File: config.mk
export PLATFORM = ihp-sg13g2
export DESIGN_NAME = tdm_burst_reader
export DESIGN_NICKNAME = d
export VERILOG_FILES = /design/src/rtl/tdm_pkg.sv /design/src/rtl/tdm_skid.sv /design/src/rtl/tdm_burst_reader.sv
export SDC_FILE = /design/constraint.sdc
export NUM_CORES = 1
export LEC_CHECK = 0
export BUFFER_PORTS_ARGS = -buffer_cell sg13g2_buf_1
export CELL_PAD_IN_SITES_DETAIL_PLACEMENT = 1
export CELL_PAD_IN_SITES_GLOBAL_PLACEMENT = 2
export CORE_ASPECT_RATIO = 0.75
export CORE_MARGIN = 18
export CORE_UTILIZATION = 37
export DETAILED_ROUTE_END_ITERATION = 6
export PLACE_DENSITY = 0.83
export SETUP_SLACK_MARGIN = 0.5
export SYNTH_ARGS = -nofsm -noshare
export SYNTH_HDL_FRONTEND = slang
export SYNTH_SLANG_ARGS = --single-unit
File: constraint.sdc
create_clock -name clk -period 1.9 [get_ports clk]
set_input_delay 0 -clock clk [delete_from_list [all_inputs] [get_ports clk]]
set_output_delay 0 -clock clk [all_outputs]
set_load 0.03 [all_outputs]
File: src/rtl/tdm_pkg.sv
// tdm_pkg: shared types for the TDM burst reader
//   state_t      : reader FSM states
//   skid_entry_t : one buffered output word with its channel tag and burst flags;
//                  data/chan are sized for the widest supported configuration
package tdm_pkg;
   localparam int TDM_DATA_MAX = 32;
   localparam int TDM_CHAN_MAX = 8;
   typedef enum logic [1:0] {IDLE, SELECT, READ, DRAIN} state_t;
   typedef struct packed {
      logic [TDM_DATA_MAX-1:0] data;
      logic [TDM_CHAN_MAX-1:0] chan;
      logic                    sof;
      logic                    eof;
   } skid_entry_t;
endpackage

File: src/rtl/tdm_skid.sv
// tdm_skid: 2-entry valid/ready skid buffer, head entry drives the outputs
//   push/din  : write one entry this cycle
//   ready     : downstream accepts head when valid
//   valid     : head entry present
//   head      : oldest entry
//   occ       : number of stored entries (0..2)
module tdm_skid
   import tdm_pkg::*;
(
   input  logic        clk,
   input  logic        rst_n,
   input  logic        push,
   input  skid_entry_t din,
   input  logic        ready,
   output logic        valid,
   output skid_entry_t head,
   output logic [1:0]  occ
);
   skid_entry_t e0_q, e0_d, e1_q, e1_d;
   logic [1:0]  cnt_q, cnt_d;
   logic        pop;
   always_comb begin
      pop   = (cnt_q != 2'd0) && ready;
      cnt_d = cnt_q + 2'(push) - 2'(pop);
      // head refills from the second slot when full, else straight from the incoming word
      e0_d  = (pop && cnt_q == 2'd2) ? e1_q : ((pop || cnt_q == 2'd0) && push) ? din : e0_q;
      e1_d  = (push && cnt_d == 2'd2) ? din : e1_q;
   end
   always_ff @(posedge clk or negedge rst_n)
      if (!rst_n) begin
         e0_q  <= '0;
         e1_q  <= '0;
         cnt_q <= '0;
      end else begin
         e0_q  <= e0_d;
         e1_q  <= e1_d;
         cnt_q <= cnt_d;
      end
   assign valid = cnt_q != 2'd0;
   assign head  = e0_q;
   assign occ   = cnt_q;
endmodule

File: src/rtl/tdm_burst_reader.sv
// tdm_burst_reader: round-robin TDM reader moving bursts from channel FIFOs to one stream
//   fifo_count : per-channel occupancy, sampled only in SELECT
//   fifo_ren   : one-hot read strobe, data returns on fifo_dout one cycle later
//   tx_*       : valid/ready output stream with channel tag and burst sof/eof
module tdm_burst_reader
   import tdm_pkg::*;
#(
   parameter int NCH       = 4,
   parameter int WIDTH     = 8,
   parameter int BURST_LEN = 4,
   parameter int CNT_W     = 5
)(
   input  logic                   clk,
   input  logic                   rst_n,
   input  logic [NCH*CNT_W-1:0]   fifo_count,
   output logic [NCH-1:0]         fifo_ren,
   input  logic [NCH*WIDTH-1:0]   fifo_dout,
   output logic                   tx_valid,
   input  logic                   tx_ready,
   output logic [WIDTH-1:0]       tx_data,
   output logic [$clog2(NCH)-1:0] tx_chan,
   output logic                   tx_sof,
   output logic                   tx_eof
);
   localparam int CHW = $clog2(NCH);
   localparam int LW  = $clog2(BURST_LEN + 1);
   state_t         state_q, state_d;
   logic [CHW-1:0] slot_q, slot_d, slot_nxt;
   logic [LW-1:0]  len_q, len_d, iss_q, iss_d, rcv_q, rcv_d;
   logic           infl_q, infl_d;
   logic [CNT_W-1:0] cnt;
   logic           pop, rd;
   logic [1:0]     occ;
   skid_entry_t    push_e, head;
   logic           unused_head;
   always_comb begin
      cnt         = fifo_count[slot_q*CNT_W +: CNT_W];
      pop         = tx_valid && tx_ready;
      // skid + in-flight after this cycle's pop must stay below 2 so a returning word always fits
      rd          = state_q == READ && iss_q != len_q && 3'(occ) + 3'(infl_q) < 3'd2 + 3'(pop);
      fifo_ren    = rd ? NCH'(1) << slot_q : '0;
      slot_nxt    = slot_q == CHW'(NCH - 1) ? '0 : slot_q + 1'b1;
      push_e      = '0;
      push_e.data = TDM_DATA_MAX'(fifo_dout[slot_q*WIDTH +: WIDTH]);
      push_e.chan = TDM_CHAN_MAX'(slot_q);
      push_e.sof  = rcv_q == '0;
      push_e.eof  = rcv_q + 1'b1 == len_q;
      state_d     = state_q;
      slot_d      = slot_q;
      len_d       = len_q;
      iss_d       = iss_q + LW'(rd);
      rcv_d       = rcv_q + LW'(infl_q);
      infl_d      = rd;
      case (state_q)
         IDLE:   state_d = SELECT;
         SELECT: begin
            len_d = (32'(cnt) > BURST_LEN) ? LW'(BURST_LEN) : LW'(cnt);
            iss_d = '0;
            rcv_d = '0;
            if (len_d == '0) slot_d = slot_nxt;
            else state_d = READ;
         end
         READ:   if (iss_d == len_q) state_d = DRAIN;
         DRAIN:  if (pop && head.eof) begin
            state_d = SELECT;
            slot_d  = slot_nxt;
         end
         default: state_d = IDLE;
      endcase
   end
   always_ff @(posedge clk or negedge rst_n)
      if (!rst_n) begin
         state_q <= IDLE;
         slot_q  <= '0;
         len_q   <= '0;
         iss_q   <= '0;
         rcv_q   <= '0;
         infl_q  <= 1'b0;
      end else begin
         state_q <= state_d;
         slot_q  <= slot_d;
         len_q   <= len_d;
         iss_q   <= iss_d;
         rcv_q   <= rcv_d;
         infl_q  <= infl_d;
      end
   tdm_skid u_skid (
      .clk   (clk),
      .rst_n (rst_n),
      .push  (infl_q),
      .din   (push_e),
      .ready (tx_ready),
      .valid (tx_valid),
      .head  (head),
      .occ   (occ)
   );
   assign tx_data     = head.data[WIDTH-1:0];
   assign tx_chan     = head.chan[CHW-1:0];
   assign tx_sof      = head.sof;
   assign tx_eof      = head.eof;
   assign unused_head = ^{head.data, head.chan};
endmodule
-- Yosys cells after proc, flatten, opt, wreduce, memory -nomap -nowiden
Cells that the tools add are included.
- bits in latches: 0
- memory bits (writable): 0
- output and inout port bits: 17
- memory bits (read-only): 0
- word-level logic and storage cells: 73
- bits of input ports: 55
- memories kept: 0
- register bits: 40
- equal/unequal tests: 13
- $lt $le $gt $ge: 2
- div/mod/pow operators: 0
- add/subtract/negate cells: 8
- bitwise gates (word level): 0
- reductions and logical operators: 17
- multipliers: 1
- shift-type cells: 3
- muxes and demuxes: 14
- operator list (cell ; count):
    $mux W18 ; 2
    $shiftx A32 B6 Y8 ; 1
    $shiftx A20 B6 Y5 ; 1
    $mux W2 ; 6
    $eq A2 B2 Y1 const B ; 5
    $mux W3 ; 3
    $pmux W2 S4 ; 1
    $logic_and A1 B1 Y1 ; 7
    $add A3 B1 Y3 ; 2
    $eq A3 B3 Y1 ; 2
    $logic_not A3 Y1 ; 2
    $ne A2 B2 Y1 const B ; 3
    $reduce_and A3 Y1 ; 2
    $reduce_bool A2 Y1 ; 3
    $gt A5 B3 Y1 const B ; 1
    $mul A2 B3 Y5 const B ; 1
    $logic_not A2 Y1 ; 2
    $mux W4 ; 1
    $pmux W2 S2 ; 1
    $shl A1 B2 Y4 const A ; 1
    $add A2 B1 Y3 ; 1
    $add A2 B1 Y3 const A ; 1
    $add A3 B1 Y3 const B ; 1
    $lt A3 B3 Y1 ; 1
    7 further kinds ; 7

-- Longest topological paths before layout
Gate-level depths: netlist (run 1).
- depth after elaboration: 9
- gate-level depth with buffers: 8
- gate-level depth less buffers: 5

-- By module
Synthesis (run 1) repeated with hierarchy kept, for this count alone.
- cell total of the unflattened synthesis: 364
- area, all modules: 9044.7 µm²
- by module, submodules not included (module ; instances ; cells an instance ; area an instance (µm²) ; sequential area each (µm²)):
    tdm_skid ; 1 ; 243 ; 7019.9 ; 4213.0
    tdm_burst_reader ; 1 ; 121 ; 2024.8 ; 685.8

-- Worst setup path before layout (run 1)
OpenSTA, ideal clock, no wires.
- path type: flip-flop to flip-flop
- from: reg slot_q[1]
- to: reg slot_q[1]
- period minus slack after synthesis: 1.062 ns
- arrival: 0.936 ns
- cell stages (with the launch flop): 7
- library setup time: 0.125 ns
- required time: 1.775 ns
- setup slack: 0.838 ns
- cell sequence: dfrbpq_1 -> buf_8 -> mux4_1 -> or2_1 -> nor4_2 -> o21ai_1 -> xnor2_1
- longest elaborated chain between the ends: 7
- RTL lines (what ; RTL line ; source):
    from (decl) ; tdm_burst_reader.sv:28 ; logic [CHW-1:0] slot_q, slot_d, slot_nxt;
    from (signal assigned) ; tdm_burst_reader.sv:81 ; slot_q <= slot_d;
    $mul A2 B3 Y5 ; tdm_burst_reader.sv:37 ; cnt = fifo_count[slot_q*CNT_W +: CNT_W];
    $shiftx A20 B6 Y5 ; tdm_burst_reader.sv:37 ;
    $gt A5 B3 Y1 ; tdm_burst_reader.sv:57 ; len_d = (32'(cnt) > BURST_LEN) ? LW'(BURST_LEN) : LW'(cnt);
    $mux W3 ; tdm_burst_reader.sv:57 ;
    $logic_not A3 Y1 ; tdm_burst_reader.sv:60 ; if (len_d == '0) slot_d = slot_nxt;
    $ne A2 B2 Y1 (no line) ; -- ;
    $reduce_and A3 Y1 (no line) ; -- ;
Several ways; a longest one is shown, not always the timed one. The select of a mux whose other input is x is not followed.
A chain may end at the register's enable or synchronous reset.

-- Worst setup path in the final report (run 1)
- from: reg len_q[1]
- to: out fifo_ren[2]
- longest elaborated chain between the ends: 4
- RTL lines (what ; RTL line ; source):
    from (decl) ; tdm_burst_reader.sv:29 ; logic [LW-1:0] len_q, len_d, iss_q, iss_d, rcv_q, rcv_d;
    from (signal assigned) ; tdm_burst_reader.sv:82 ; len_q <= len_d;
    $ne A3 B3 Y1 ; tdm_burst_reader.sv:40 ; rd = state_q == READ && iss_q != len_q && 3'(occ) + 3'(infl_q) < 3'd2 + 3'(pop);
    $logic_and A1 B1 Y1 (2 in a row) ; tdm_burst_reader.sv:40 ;
    $mux W4 ; tdm_burst_reader.sv:41 ; fifo_ren = rd ? NCH'(1) << slot_q : '0;
    to (decl) ; tdm_burst_reader.sv:16 ; output logic [NCH-1:0] fifo_ren,
Every way passes these cells.

==> flow_metrics.env, run 1 <==
export IMPL_gp_congestion=0.567
export IMPL_crit_path_start="len_q[1]"
export IMPL_instances_no_fill=314
export IMPL_start_util_pct=38.7
export IMPL_diodes=0
export IMPL_wl_metal2_mm=4.66
export IMPL_regToRegStartpoint="slot_q[0]"
export IMPL_crit_path_end_kind="output port"
export IMPL_synth_xor_area_share_pct=3.23
export IMPL_synthTopCellsByArea="dfrbpq_1 (49%), mux4_1 (9.4%), mux2_1 (4.9%), o21ai_1 (4.5%), nor2_1 (3.6%)"
export IMPL_clockRootBuffer="buf_4"
export IMPL_critPathMaxFanout=5
export IMPL_slew_viol_final=0
export IMPL_grt_pass1_vias=2123
export IMPL_die_x_um=157
export IMPL_synth_seq_area_share_pct=48.5
export IMPL_via_count=1907
export IMPL_nWellTaps=0
export IMPL_syn_area_per_cell_um2=18.3
export IMPL_clock_skew_ps=3.09
export IMPL_cts_tree="done"
export IMPL_critPathLaunchType="flop"
export IMPL_pin_count=72
export IMPL_power_leakage_uw=0.348
export IMPL_maxCapViolCount=0
export IMPL_max_clock_path_buffers=2
export IMPL_synth_simple_gate_area_share_pct=14.1
export IMPL_finalPower_uw=3830
export IMPL_io_buffers=71
export IMPL_synthMuxAreaShare_pct=14.4
export IMPL_drt_iter0_drc=63
export IMPL_relSlewSlack_pct=87.5
export IMPL_antenna_found_initial=0
export IMPL_drt_first_pass_iters=4
export IMPL_powerDensity_mw_per_mm2=806
export IMPL_finalHoldViolCount=0
export IMPL_drt_wl_total_mm=9.10
export IMPL_ys_ff_latch=40
export IMPL_clkTransAtPathRegs_ps=40
export IMPL_viasPerCell=6.07
export IMPL_area_growth_pct=17.5
export IMPL_clk_latency_ps=230
export IMPL_yosysUniqueCellTypes=28
export IMPL_yosys_area_top_type="dfrbpq_1"
export IMPL_grt_max_degree=9
export IMPL_hp_class="in2async"
export IMPL_core_area_mm2=0.0104
export IMPL_die_area_mm2=0.0198
export IMPL_synthCells=221
export IMPL_synth_nets=276
export IMPL_status="completed"
export IMPL_fin_crit_sh_pct=66.9
export IMPL_worstPathArrival_ps=1270
export IMPL_dp_cells=299
export IMPL_grt_setup_unrepaired="no"
export IMPL_drv_fanout=0
export IMPL_grt_pass1_wl_mm=14.2
export IMPL_fmax_mhz=786
export IMPL_row_count=23
export IMPL_clock_sink_count=40
export IMPL_hold_worst_slack_ps=120
export IMPL_synth_yosys_warnings=1
export IMPL_post_drt_wl_per_cell_um=29.0
export IMPL_synth_compound_area_share_pct=13.5
export IMPL_drtAntennaViolNets=0
export IMPL_setup_violations=0
export IMPL_synth_top_cell_area_share_pct=48.5
export IMPL_fin_nets=371
export IMPL_dp_hpwl_mm=7.25
export IMPL_fin_crit_ps=1270
export IMPL_dpl_cell_area_mm2=0.00456
export IMPL_synth_comb_area_leader="multiplexers"
export IMPL_overflow=0
export IMPL_fin_tns_setup_ps=0
export IMPL_irDropWorstVdd_mv=6.12
export IMPL_cts_buffers=9
export IMPL_crit_type="reg2out"
export IMPL_metal3_length_mm=4.35
export IMPL_stdcell_area_mm2=0.00475
export IMPL_num_fill_cells=723
export IMPL_track_usage_pct=6.55
export IMPL_worst_pin_slew_ps=314
export IMPL_netlist_area_mm2=0.00404
export IMPL_drive_above_1_share_pct=6.05
export IMPL_wl_metal4_um=89
export IMPL_critPathRequiredTime_ps=1900
export IMPL_postCtsHoldBufs=0
export IMPL_cts_htree_levels=3
export IMPL_drcViolationCount=0
export IMPL_die_h_um=127
[cell families after synthesis]
group | Yosys count
flops | 40
compound gates | 51
buf+inv | 34
simple gates | 66
xor+xnor | 9
mux | 21
[power by group]
group	internal, uW	switching, uW
combinational	731	832
clock	173	185
sequential	1700	208
total	2600	1220
[stage by stage]
step | setup slack [ps] | utilization, %
2_1_floorplan | 838 | -
3_3_place_gp | 605 | 43.7
3_5_place_dp | 524 | 43.7
4_1_cts | 510 | 45.1
5_1_grt | 485 | 45.5
6_report | 628 | 45.5
[cell usage in the layout (no fill, tap or decap), types with 6 or more instances in the layout]
cell type / count
buf_1: 89
nor2_1: 20
o21ai_1: 20
a22oi_1: 13
inv_1: 22
buf_2: 7
dfrbpq_1: 38
buf_4: 9
mux4_1: 10
nand2_1: 14
a21oi_1: 6
a221oi_1: 8
nor2b_1: 8
mux2_1: 11
nand2b_1: 6
[routing by layer]
layer	GRT usage (%)	part of all wire, %	vias to the layer above
Metal1	-	-	1013
Metal2	15.5	51	882
Metal3	11.1	48	12
Metal4	0	0.98	0
Metal5	0	0	-
[repair_timing]
item	CTS	global route
pin swaps	1	3
cloned	0	0
gates resized for setup	0	8
setup buffers	2	4
setup endpoints to repair	4	17
[final cells by class]
| cell class | count | area (um^2) | share of cell area [%] |
|---|---|---|---|
| sequential | 40 | 1960 | 41.4 |
| inverter | 22 | 120 | 2.52 |
| clock buffer | 9 | 131 | 2.75 |
| multi-input combinational | 147 | 1820 | 38.4 |
| timing repair buffer | 96 | 709 | 14.9 |
[registers in the layout (all words and copies together) (netlist names)]
name,count
u_skid.head,12
rcv_q,3
state_q,2
iss_q,3
u_skid.e1_q,12
len_q,3
slot_q,2
u_skid.occ,2
infl_q,1
[worst max-delay path: stages (launching register included)]
cell	delay (ps)
dfrbpq_1	240
xor2_1	160
nor3_1	80
a221oi_1	130
buf_2	130
and3_1	150
buf_1	160
[worst paths after layout]
check / cells after the start / endpoint / slack, ps
hold / removal: 1 / rcv_q[1] / 120
setup reg to reg: 6 / slot_q[1] / 640
min in group clk: 4 / len_q[1] / 130
setup / recovery: 6 / fifo_ren[2] / 630
hold reg to reg: 2 / u_skid.e1_q[3] / 290
max in group asynchronous: 3 / u_skid.e1_q[16] / 1270
[cell usage after synthesis]
cell type,n
a21o_1,4
a21oi_1,6
a221oi_1,8
a22oi_1,13
and2_1,2
and3_1,3
buf_1,3
buf_2,6
buf_4,1
buf_8,2
dfrbpq_1,40
inv_1,22
mux2_1,11
mux4_1,10
nand2_1,14
nand2b_1,6
nand3_1,3
nand4_1,1
nor2_1,20
nor2b_1,8
nor3_1,3
nor4_1,1
nor4_2,1
o21ai_1,20
or2_1,3
or3_1,1
xnor2_1,4
xor2_1,5
Power figures use the tool's default switching activity.
==> run 2: changes to the inputs <==
--- a/config.mk
+++ b/config.mk
@@ -10,9 +10,9 @@
 export CELL_PAD_IN_SITES_GLOBAL_PLACEMENT = 2
 export CORE_ASPECT_RATIO = 0.75
 export CORE_MARGIN = 18
-export CORE_UTILIZATION = 37
+export CORE_UTILIZATION = 31
 export DETAILED_ROUTE_END_ITERATION = 6
-export PLACE_DENSITY = 0.83
+export PLACE_DENSITY = 0.74
 export SETUP_SLACK_MARGIN = 0.5
 export SYNTH_ARGS = -nofsm -noshare
 export SYNTH_HDL_FRONTEND = slang
==> constraint.sdc (replaced) <==
create_clock -name clk -period 1.14 [get_ports clk]
set_input_delay 0 -clock clk [delete_from_list [all_inputs] [get_ports clk]]
set_output_delay 0 -clock clk [all_outputs]
set_load 0.03 [all_outputs]
==> run 2 against run 1 <==
Sequential power grew 66%. The flow now finishes with violations (negative setup slack). Critical endpoint is now fifo_ren[3]. Cell area grew 15%. Clock-buffer cell count grew 7.
==> flow_metrics.env, run 2 (synthesis results as in run 1) <==
export IMPL_worstPathArrival_ps=1240
export IMPL_grt_pass1_vias=2295
export IMPL_area_growth_pct=35.4
export IMPL_core_area_mm2=0.0124
export IMPL_crit_slowest_cell="dfrbpq_2"
export IMPL_drive_above_1_share_pct=21.9
export IMPL_track_usage_pct=5.99
export IMPL_start_util_pct=32.5
export IMPL_worst_path_buf_inv=2
export IMPL_clk_latency_ps=230
export IMPL_clockRootBuffer="buf_4"
export IMPL_irDropWorstVdd_mv=14.1
export IMPL_row_count=25
export IMPL_grt_pass1_wl_mm=15.1
export IMPL_failed_checks="negative setup slack"
export IMPL_fin_crit_ps=1240
export IMPL_cts_tree="done"
export IMPL_fmax_mhz=805
export IMPL_dp_cells=315
export IMPL_instances_no_fill=356
export IMPL_cts_buffers=9
export IMPL_critPathRequiredTime_ps=1140
export IMPL_drtAntennaViolNets=0
export IMPL_worst_pin_slew_ps=243
export IMPL_cp_endpoint="fifo_ren[3]"
export IMPL_maxCapViolCount=0
export IMPL_setup_violations=5
export IMPL_regToRegStartpoint="infl_q"
export IMPL_clock_skew_ps=11.6
export IMPL_pin_count=72
export IMPL_die_x_um=168
export IMPL_critPathTopFamily="compound AO/OA/AOI/OAI gates"
export IMPL_grt_max_degree=9
export IMPL_io_buffers=71
export IMPL_post_drt_wl_per_cell_um=27.7
export IMPL_antenna_found_initial=0
export IMPL_multi_input_area_mm2=0.00193
export IMPL_finalPower_uw=7360
export IMPL_crit_type="reg2out"
export IMPL_clock_sink_count=40
export IMPL_final_cell_mix="buf_1 (105), dfrbpq_1 (32), inv_1 (21)"
export IMPL_power_leakage_uw=0.435
export IMPL_crit_path_start="infl_q"
export IMPL_overflow=0
export IMPL_drt_iter0_drc=79
export IMPL_fin_tns_setup_ps=-412
export IMPL_drt_first_pass_iters=4
export IMPL_worstReg2RegEnd="iss_q[2]"
export IMPL_die_area_mm2=0.0226
export IMPL_crit_path_end_kind="output port"
export IMPL_drv_fanout=0
export IMPL_r2r_cells=8
export IMPL_critPathMaxFanout=4
export IMPL_fin_nets=406
export IMPL_critPathLaunchType="flop"
export IMPL_clkTransAtPathRegs_ps=50
export IMPL_final_common_cell="buf_1"
export IMPL_cts_htree_levels=3
export IMPL_dp_hpwl_mm=7.72
export IMPL_cpPeakStageDelay_ps=200
export IMPL_die_h_um=135
export IMPL_nWellTaps=0
export IMPL_hold_worst_slack_ps=131
export IMPL_hp_class="in2reg"
export IMPL_worst_path_stages=7
export IMPL_regArea_mm2=0.00197
export IMPL_status="finished, violations left"
export IMPL_grt_setup_unrepaired="yes"
export IMPL_rrSetupSlack_ps=-20
export IMPL_slew_viol_final=0
export IMPL_max_clock_path_buffers=2
export IMPL_crit_chain="nand2b_1, a21o_1, a221oi_1, buf_2, nand2_2, nor2_2, buf_8"
export IMPL_fin_crit_sh_pct=109
export IMPL_postCtsHoldBufs=0
export IMPL_final_setup_worst_slack_ps=-102
export IMPL_gp_congestion=0.570
export IMPL_viasPerCell=5.69
export IMPL_finalHoldViolCount=0
export IMPL_relSlewSlack_pct=90.3
export IMPL_drcViolationCount=0
export IMPL_num_fill_cells=869
export IMPL_diodes=0
export IMPL_via_count=2024
export IMPL_drt_wl_total_mm=9.86
export IMPL_powerDensity_mw_per_mm2=1350
## run 2: cell types whose count changed in the layout (fill, tap and decap cells not counted), sizes merged
cell	change
buf	+42
## run 2: worst min path at each step
stage                               from         endpoint  slack (ps)  cells past startpoint
final                      fifo_dout[21]  u_skid.e1_q[15]         130                      3
after global routing        fifo_dout[5]  u_skid.e1_q[15]         120                      3
after CTS                  fifo_dout[21]  u_skid.e1_q[15]         120                      3
after detailed placement  u_skid.e1_q[3]   u_skid.e1_q[3]         280                      2
after global placement    u_skid.e1_q[3]   u_skid.e1_q[3]         270                      2
after floorplan                    rst_n           infl_q         100                      0
## run 2: per-layer routing
| layer | routed length [um] | track usage (%) |
|---|---|---|
| Metal2 | 5270 | 14.3 |
| Metal4 | 57 | 0 |
| Metal3 | 4530 | 10.2 |
| Metal5 | 0 | 0 |
## run 2: worst reg2reg max path: stages, from the launching register on
cell      delay (ps)
dfrbpq_2         200
nand2b_1         100
a21o_1           130
a221oi_1         200
buf_1            110
buf_2             80
buf_8             70
a21o_1           100
o21ai_1           50
## run 2: area by class of cell
cell class / instances / share of cell area [%]
multi-input combinational: 147 / 35.2
inverter: 22 / 2.22
sequential: 40 / 36.1
clock buffer: 16 / 3.32
timing repair buffer: 131 / 23.2
## run 2: stage by stage
stage	worst slack [ps]	cell area, um^2	utilization (%)
6_report	-102	5470	44.0
5_1_grt	-199	5470	44.0
4_1_cts	-114	5330	42.9
3_5_place_dp	-85.4	4750	38.2
3_3_place_gp	-47.4	4750	38.2
2_1_floorplan	91.7	4170	-
## run 2: repair_timing
item	in CTS	in global routing
pin swaps	20	10
setup buffers	18	7
endpoints found under the setup margin	45	46
resized for setup	53	17
## run 2: power by group
part           internal [uW]  switching (uW)
combinational           1880            1620
clock                    358             341
sequential              2850             317
total                   5090            2280
==> run 3: changes to the inputs <==
--- a/config.mk
+++ b/config.mk
@@ -11,6 +11,7 @@
 export CORE_ASPECT_RATIO = 0.75
 export CORE_MARGIN = 18
 export CORE_UTILIZATION = 31
+export CTS_BUF_LIST = sg13g2_buf_16
 export DETAILED_ROUTE_END_ITERATION = 6
 export PLACE_DENSITY = 0.74
 export SETUP_SLACK_MARGIN = 0.5
==> run 3 against run 2 <==
Flip-flop and latch count unchanged. Combinational power rose by 1%. Utilization is 2.3 points higher. Register-to-register slack about the same. Setup slack better by 51 ps. The flow still finishes with violations (negative setup slack). Clock-buffer cell count fell by 7. Critical endpoint unchanged. Highest routed layer unchanged. First-iteration DRC count is 33% higher. Power grew 14%. Clock skew fell by 1.9 ps.
==> flow_metrics.env, run 3 (synthesis results as in run 1) <==
export IMPL_power_leakage_uw=0.425
export IMPL_instances_no_fill=357
export IMPL_rrSetupSlack_ps=-30
export IMPL_drive_above_1_share_pct=21.3
export IMPL_pre_cts_ws_ps=-85.4
export IMPL_final_setup_worst_slack_ps=-51.2
export IMPL_power_frac_seq_pct=38.1
export IMPL_drt_first_pass_iters=4
export IMPL_slew_viol_final=0
export IMPL_dpl_cell_area_mm2=0.00475
export IMPL_regToRegStartpoint="infl_q"
export IMPL_worst_pin_slew_ps=246
export IMPL_critPathMaxFanout=4
export IMPL_stdcell_area_mm2=0.00576
export IMPL_multi_input_area_mm2=0.00193
export IMPL_clockRootBuffer="buf_16"
export IMPL_core_area_mm2=0.0124
export IMPL_pin_count=72
export IMPL_grt_setup_unrepaired="yes"
export IMPL_cts_tree="done"
export IMPL_worstReg2RegEnd="iss_q[2]"
export IMPL_clock_sink_count=40
export IMPL_antenna_found_initial=0
export IMPL_num_fill_cells=849
export IMPL_row_count=25
export IMPL_fin_nets=407
export IMPL_via_count=2083
export IMPL_crit_type="reg2out"
export IMPL_post_drt_wl_per_cell_um=29.0
export IMPL_worstPathArrival_ps=1190
export IMPL_p_int_uw=5910
export IMPL_regArea_mm2=0.00197
export IMPL_dp_hpwl_mm=7.72
export IMPL_die_x_um=168
export IMPL_crit_path_start="infl_q"
export IMPL_grt_pass1_wl_mm=15.7
export IMPL_drt_wl_total_mm=10.3
export IMPL_crit_path_end_kind="output port"
export IMPL_final_common_cell="buf_1"
export IMPL_drv_fanout=0
export IMPL_fmax_mhz=839
export IMPL_fin_crit_sh_pct=104
export IMPL_die_area_mm2=0.0226
export IMPL_cp_endpoint="fifo_ren[3]"
export IMPL_grt_max_degree=9
export IMPL_maxCapViolCount=0
export IMPL_drt_iter0_drc=105
export IMPL_clk_latency_ps=170
export IMPL_critPathRequiredTime_ps=1140
export IMPL_clock_skew_ps=9.73
export IMPL_failed_checks="negative setup slack"
export IMPL_cts_buffers=9
export IMPL_relSlewSlack_pct=90.2
export IMPL_p_clk_share_pct=19.6
export IMPL_drcViolationCount=0
export IMPL_cts_htree_levels=3
export IMPL_hp_class="in2reg"
export IMPL_grt_pass1_vias=2299
export IMPL_nWellTaps=0
export IMPL_viasPerCell=5.83
export IMPL_overflow=0
export IMPL_status="finished, violations left"
export IMPL_finalHoldViolCount=0
export IMPL_start_util_pct=32.5
export IMPL_final_cell_mix="buf_1 (101), dfrbpq_1 (32), inv_1 (29)"
export IMPL_setup_violations=6
export IMPL_dp_cells=315
export IMPL_critPathLaunchType="flop"
export IMPL_diodes=0
export IMPL_die_h_um=135
export IMPL_clkTransAtPathRegs_ps=20
export IMPL_fin_crit_ps=1190
export IMPL_area_growth_pct=42.5
export IMPL_drtAntennaViolNets=0
export IMPL_gp_congestion=0.570
export IMPL_p_sw_uw=2460
export IMPL_r2r_cells=8
export IMPL_io_buffers=71
export IMPL_swShare_pct=29.4
export IMPL_max_clock_path_buffers=2
export IMPL_irDropWorstVdd_mv=21.9
export IMPL_power_frac_comb_pct=42.3
export IMPL_track_usage_pct=6.30
export IMPL_powerDensity_mw_per_mm2=1450
export IMPL_post_route_util_pct=46.3
==> run 3: cell type report <==
class / count / share of cell area [%]
sequential: 40 / 34.3
multi-input combinational: 147 / 33.5
timing repair buffer: 132 / 22.4
clock buffer: 9 / 7.09
inverter: 22 / 2.08
clock inverter: 7 / 0.662
==> run 3: metal layers <==
| layer | share of wire, % | GRT usage (%) | vias to the layer above | wire (um) |
|---|---|---|---|---|
| Metal5 | 0 | 0 | - | 0 |
| Metal2 | 54 | 15.3 | 975 | 5590 |
| Metal3 | 45 | 10.5 | 18 | 4640 |
| Metal4 | 1.2 | 0 | 0 | 121 |
| Metal1 | - | - | 1090 | - |
==> run 3: power groups by stage <==
stage | registers [uW] | clock network (uW) | logic, uW
6_report | 3180 | 1640 | 3540
5_1_grt | 3260 | 1730 | 3850
4_1_cts | 3180 | 1680 | 3330
3_5_place_dp | 3180 | 0 | 2760
3_3_place_gp | 3160 | 0 | 2680
2_1_floorplan | 3270 | 0 | 2030
==> run 3: critical path, cell delays in order (launching register included) <==
cell and delay, ps:
dfrbpq_2 190, nand2b_1 100, a21o_1 140, a221oi_1 200
buf_2 150, nand2_2 70, nor2_2 70, buf_8 90
==> run 3: how the worst min path moves through the flow <==
stage / cells past startpoint / to / startpoint / slack (ps)
2_1_floorplan: 0 / infl_q / rst_n / 100
3_3_place_gp: 2 / u_skid.e1_q[3] / u_skid.e1_q[3] / 270
3_5_place_dp: 2 / u_skid.e1_q[3] / u_skid.e1_q[3] / 280
4_1_cts: 3 / u_skid.e1_q[15] / fifo_dout[21] / 190
5_1_grt: 3 / u_skid.e1_q[15] / fifo_dout[5] / 190
6_report: 3 / u_skid.e1_q[15] / fifo_dout[21] / 200
==> run 3: metrics by stage <==
stage	setup TNS (ps)	hold WS [ps]	power, uW
finish	-234	200	8370
floorplan	0	97.0	5300
CTS	-151	186	8190
global route	-857	192	8840
global placement	-251	274	5840
detailed placement	-566	279	5930
==> run 3: repair_timing <==
| item | in CTS | in global routing |
|---|---|---|
| pin swaps | 19 | 17 |
| hold buffers | 0 | 0 |
| gates resized for setup | 53 | 17 |
| gates cloned | 0 | 0 |
| setup buffers | 18 | 8 |
| setup endpoints to repair | 45 | 45 |
